<file path="config.mk">
export PLATFORM = ihp-sg13g2
export DESIGN_NAME = fsm_enchimento
export DESIGN_NICKNAME = d
export VERILOG_FILES = /design/src/rtl/fsm_enchimento.sv
export SDC_FILE = /design/constraint.sdc
export NUM_CORES = 1
export LEC_CHECK = 0
export BUFFER_PORTS_ARGS = -buffer_cell sg13g2_buf_4
export CAP_MARGIN = 20
export CORE_ASPECT_RATIO = 0.7
export CORE_MARGIN = 20
export CORE_UTILIZATION = 40
export CTS_CLUSTER_DIAMETER = 60
export CTS_CLUSTER_SIZE = 5
export DETAILED_ROUTE_END_ITERATION = 16
export PLACE_DENSITY = 0.61
export SLEW_MARGIN = 20
export SYNTH_ARGS = -nofsm -noshare
export SYNTH_HDL_FRONTEND = slang
export SYNTH_SLANG_ARGS = --single-unit
export TNS_END_PERCENT = 1
</file>
<file path="constraint.sdc">
create_clock -name clk -period 2.85 [get_ports clk]
set_input_delay 0.285 -clock clk [delete_from_list [all_inputs] [get_ports clk]]
set_output_delay 0.285 -clock clk [all_outputs]
set_load 0.005 [all_outputs]
</file>
<file path="src/rtl/fsm_enchimento.sv">
// rtl/fsm_enchimento.sv - filling-station slave Moore FSM: valve drive, level handshake, timeout alarm
// Optional fill counter output total_enchidas enabled by `define ENCH_CONTADOR_EN.
module fsm_enchimento #(
  parameter int TIMER_W     = 28,
  parameter int TEMPO_MAX   = 150000000,
  parameter int TEMPO_ESTAB = 12500000
) (
  input  logic       clk,
  input  logic       reset,
  input  logic       cmd_encher,
  input  logic       sensor_nivel,
  input  logic       limpar_erro,
  output logic       valvula_ativa,
  output logic       enchimento_concluido,
  output logic       alarme_enchimento,
  output logic [2:0] estado_dbg
`ifdef ENCH_CONTADOR_EN
  ,
  output logic [15:0] total_enchidas
`endif
);

  typedef enum logic [2:0] {
    IDLE       = 3'd0,
    ENCHENDO   = 3'd1,
    ESTABILIZA = 3'd2,
    CONCLUIDO  = 3'd3,
    ERRO       = 3'd4
  } estado_t;

  localparam logic [TIMER_W-1:0] LIM_ENCH  = TIMER_W'(TEMPO_MAX - 1);
  localparam logic [TIMER_W-1:0] LIM_ESTAB = TIMER_W'(TEMPO_ESTAB - 1);

  estado_t              state_q, state_d;
  logic [TIMER_W-1:0]   timer_q, timer_d;
  logic                 sync1_q, sync1_d;
  logic                 nivel_s_q, nivel_s_d;

  // Two-flop synchronizer for the asynchronous level switch.
  always_comb begin
    sync1_d   = sensor_nivel;
    nivel_s_d = sync1_q;
  end

  always_comb begin
    state_d = state_q;
    case (state_q)
      IDLE: begin
        if (cmd_encher) state_d = nivel_s_q ? ESTABILIZA : ENCHENDO;
      end
      ENCHENDO: begin
        // Level is checked before the timeout so a full bottle never alarms.
        if (!cmd_encher)            state_d = IDLE;
        else if (nivel_s_q)         state_d = ESTABILIZA;
        else if (timer_q == LIM_ENCH) state_d = ERRO;
      end
      ESTABILIZA: begin
        if (!cmd_encher)               state_d = IDLE;
        else if (timer_q == LIM_ESTAB) state_d = CONCLUIDO;
      end
      CONCLUIDO: begin
        if (!cmd_encher) state_d = IDLE;
      end
      ERRO: begin
        if (limpar_erro) state_d = IDLE;
      end
      default: state_d = IDLE;
    endcase
  end

  always_comb begin
    timer_d = timer_q;
    if (state_d != state_q)
      timer_d = '0;
    else if (state_q == ENCHENDO || state_q == ESTABILIZA)
      timer_d = timer_q + 1'b1;
  end

  always_ff @(posedge clk or posedge reset) begin
    if (reset) begin
      state_q   <= IDLE;
      timer_q   <= '0;
      sync1_q   <= 1'b0;
      nivel_s_q <= 1'b0;
    end else begin
      state_q   <= state_d;
      timer_q   <= timer_d;
      sync1_q   <= sync1_d;
      nivel_s_q <= nivel_s_d;
    end
  end

  // Outputs come only from the registered state, so reset closes the valve without a clock.
  assign valvula_ativa        = (state_q == ENCHENDO);
  assign enchimento_concluido = (state_q == CONCLUIDO);
  assign alarme_enchimento    = (state_q == ERRO);
  assign estado_dbg           = state_q;

`ifdef ENCH_CONTADOR_EN
  logic [15:0] contagem_q, contagem_d;

  always_comb begin
    contagem_d = contagem_q;
    if (state_q == ESTABILIZA && state_d == CONCLUIDO)
      contagem_d = contagem_q + 16'd1;
  end

  always_ff @(posedge clk or posedge reset) begin
    if (reset) contagem_q <= '0;
    else       contagem_q <= contagem_d;
  end

  assign total_enchidas = contagem_q;
`endif

endmodule

</file>
==> results.sh <==
export IMPL_antenna_left=0
export IMPL_ctsResizeCount=0
export IMPL_via_per_inst=6.62
export IMPL_final_common_cell="nor3_1"
export IMPL_wl_per_cell_um=25.3
export IMPL_pre_cts_slack_ns=1.26
export IMPL_placed_cells=222
export IMPL_ctsLongestPathBuffers=2
export IMPL_grt_antenna_before_repair=0
export IMPL_status="finished, final reports clean"
export IMPL_syn_avg_cell_area_um2=16.7
export IMPL_crit_path_top_delay_cell="nand4_1"
export IMPL_place_gp_congestion=0.461
export IMPL_worstSetupStartpointType="flip-flop"
export IMPL_crit_fanout=8
export IMPL_initial_core_util_pct=43.3
export IMPL_syn_num_nets=210
export IMPL_cts_buffers=9
export IMPL_synthToLayoutAreaGrowth_pct=9.50
export IMPL_synth_compound_area_share_pct=2.49
export IMPL_nWellTaps=0
export IMPL_maxSlewHeadroom_pct=86.0
export IMPL_finalNonFillerCells=238
export IMPL_cts_clk_slew_worst_paths_ns=0.04
export IMPL_period_share_pct=56.0
export IMPL_place_hpwl_mm=4.49
export IMPL_fmax_mhz=627
export IMPL_drt_pass1_iter_count=4
export IMPL_finalCriticalPeriod_ns=1.60
export IMPL_holdBufCountCts=0
export IMPL_synth_comb_area_leader="simple AND/OR/NAND/NOR gates"
export IMPL_maxCapViolCount=0
export IMPL_clk_latency_ns=0.23
export IMPL_drc=0
export IMPL_drive_gt1_share_pct=10.1
export IMPL_fin_nets=238
export IMPL_io_pins=11
export IMPL_track_usage_pct=5.02
export IMPL_grt_max_degree=9
export IMPL_tns_ns=0
export IMPL_cts_tree="done"
export IMPL_post_cts_setup_buffers=0
export IMPL_register_area_mm2=0.00162
export IMPL_final_cell_mix="nor3_1 (35), dfrbpq_1 (33), xnor2_1 (23)"
export IMPL_grt_overflow_total=0
export IMPL_synth_xor_area_share_pct=11.9
export IMPL_antenna_cells=0
export IMPL_syn_area_mm2=0.00342
export IMPL_drt_initial_drc_count=68
export IMPL_place_area_mm2=0.00357
export IMPL_fill_cells=496
export IMPL_path_class="reg2reg"
export IMPL_p_leak_uw=0.265
export IMPL_end_kind="flip-flop"
export IMPL_ys_seq_area_share_pct=47.3
export IMPL_arrival_ns=1.69
export IMPL_hp_class="in2reg"
export IMPL_setup_ws_ns=1.25
export IMPL_yosysWarnings=1
export IMPL_routed_via_count=1575
export IMPL_power_density_mw_per_mm2=248
export IMPL_fp_dieW_um=150
export IMPL_drv_fanout=0
export IMPL_synth_area_mux_share_pct=0.531
export IMPL_rsz0062_at_grt="false"
export IMPL_multi_input_area_mm2=0.00162
export IMPL_maxSlewViolCount=0
export IMPL_synth_simple_area_share_pct=32.5
export IMPL_critPathMaxStageDelay_ns=0.36
export IMPL_wirelength_mm=6.03
export IMPL_ctsRootBufferMaster="buf_4"
export IMPL_setup_viol=0
export IMPL_grt_pass1_wl_mm=9.97
export IMPL_ys_seq_elements=33
export IMPL_fin_area_mm2=0.00374
export IMPL_grt_pass1_vias=1705
export IMPL_tightest_slew_ns=0.351
export IMPL_fp_dieH_um=117
export IMPL_die_area_mm2=0.0177
export IMPL_hold_worst_slack_ns=0.149
export IMPL_core_mm2=0.00789
export IMPL_irDropWorstVdd_uv=2160
export IMPL_htreeDepth=3
export IMPL_rows=19
export IMPL_crit_chain="xor2_1 > nand4_1 > buf_1 > nor4_1 > xnor2_1 > nor3_1"
export IMPL_cts_sinks=33
export IMPL_hold_viol_final=0
export IMPL_synthCells=205
export IMPL_yosysUniqueCellTypes=30
export IMPL_worstPathRequired_ns=2.94
export IMPL_port_buffers=10
export IMPL_fin_skew_ns=0.00667
==> stage by stage <==
stage                     power [uW]  util, %
after floorplan                  675        -
after CTS                        935     47.4
after global routing             963     47.4
final                            928     47.4
after global placement           696     45.3
after detailed placement         697     45.3
==> layer usage <==
| metal | global-route usage, % | part of all wire [%] | vias to the layer above | wire length (um) |
|---|---|---|---|---|
| Metal5 | 0 | 0 | - | 0 |
| Metal4 | 0.103 | 2.0 | 0 | 118 |
| Metal3 | 9.82 | 54 | 13 | 3230 |
| Metal2 | 10.1 | 44 | 749 | 2680 |
| Metal1 | - | - | 813 | - |
==> flip-flops by register name, summed over array words and instances, names as in the netlist <==
register    count
estado_dbg      3
nivel_s_d       1
nivel_s_q       1
timer_q        28
==> worst paths after layout <==
check	from	endpoint	slack (ns)	depth (start not counted)
max in group asynchronous	reset	estado_dbg[0]$_DFF_PP0_	1.89	4
worst min register to register	nivel_s_d$_DFF_PP0_	nivel_s_q$_DFF_PP0_	0.20	0
worst min-delay path	sensor_nivel	nivel_s_d$_DFF_PP0_	0.15	1
worst max-delay path	estado_dbg[1]$_DFF_PP0_	timer_q[17]$_DFFE_PP0P_	1.25	6
worst max register to register	estado_dbg[1]$_DFF_PP0_	timer_q[17]$_DFFE_PP0P_	1.25	6
min in group asynchronous	reset	timer_q[22]$_DFFE_PP0P_	0.42	2
==> report_power, final <==
group | switching [uW] | internal (uW)
registers | 6.05 | 634
clock network | 117 | 123
logic | 29.3 | 19.6
total | 152 | 776
==> cell families after synthesis <==
group                     count (synthesis)
and+or+nand+nor                         112
DFF                                      33
xor gates and xnor gates                 28
buffers and inverters                    23
AOI/OAI and AO/OA                         8
muxes                                     1
==> cell usage after synthesis <==
master / number / area, um2
nand2b_1: 3 / 27.2
or4_1: 1 / 14.5
nand4_1: 10 / 109
a221oi_1: 1 / 14.5
nor4_1: 15 / 163
a22oi_1: 1 / 10.8
nor3_1: 35 / 318
and4_1: 2 / 29.0
nor3_2: 1 / 16.3
nand2b_2: 1 / 14.5
or3_1: 5 / 63.5
mux2_1: 1 / 18.1
a21oi_2: 1 / 14.5
dfrbpq_1: 33 / 1620
and3_1: 2 / 25.4
nand3_1: 10 / 90.7
xor2_1: 5 / 72.6
buf_4: 1 / 14.5
buf_1: 5 / 36.3
inv_1: 15 / 81.6
xnor2_1: 23 / 334
or2_1: 2 / 18.1
nor2_1: 4 / 29.0
nor4_2: 2 / 43.5
nand2_1: 12 / 87.1
buf_8: 2 / 47.2
o21ai_1: 3 / 27.2
a21oi_1: 2 / 18.1
and2_1: 4 / 36.3
nor2b_1: 3 / 27.2
==> area by class of cell <==
cell class | count | share of cell area (%)
repair buffers | 25 | 6.79
flip-flops and latches | 33 | 43.2
inverters | 15 | 2.18
multi-input cells | 149 | 43.3
clock inverters | 7 | 1.02
clock buffers | 9 | 3.49
==> critical path: cells and delay by family, from the launching register on <==
| kind | cells | cell delay, ns |
|---|---|---|
| xor gates and xnor gates | 2 | 0.32 |
| DFF | 1 | 0.26 |
| and+or+nand+nor | 3 | 0.67 |
| buffers and inverters | 1 | 0.22 |
No activity file was read; power rests on OpenSTA's default activity.
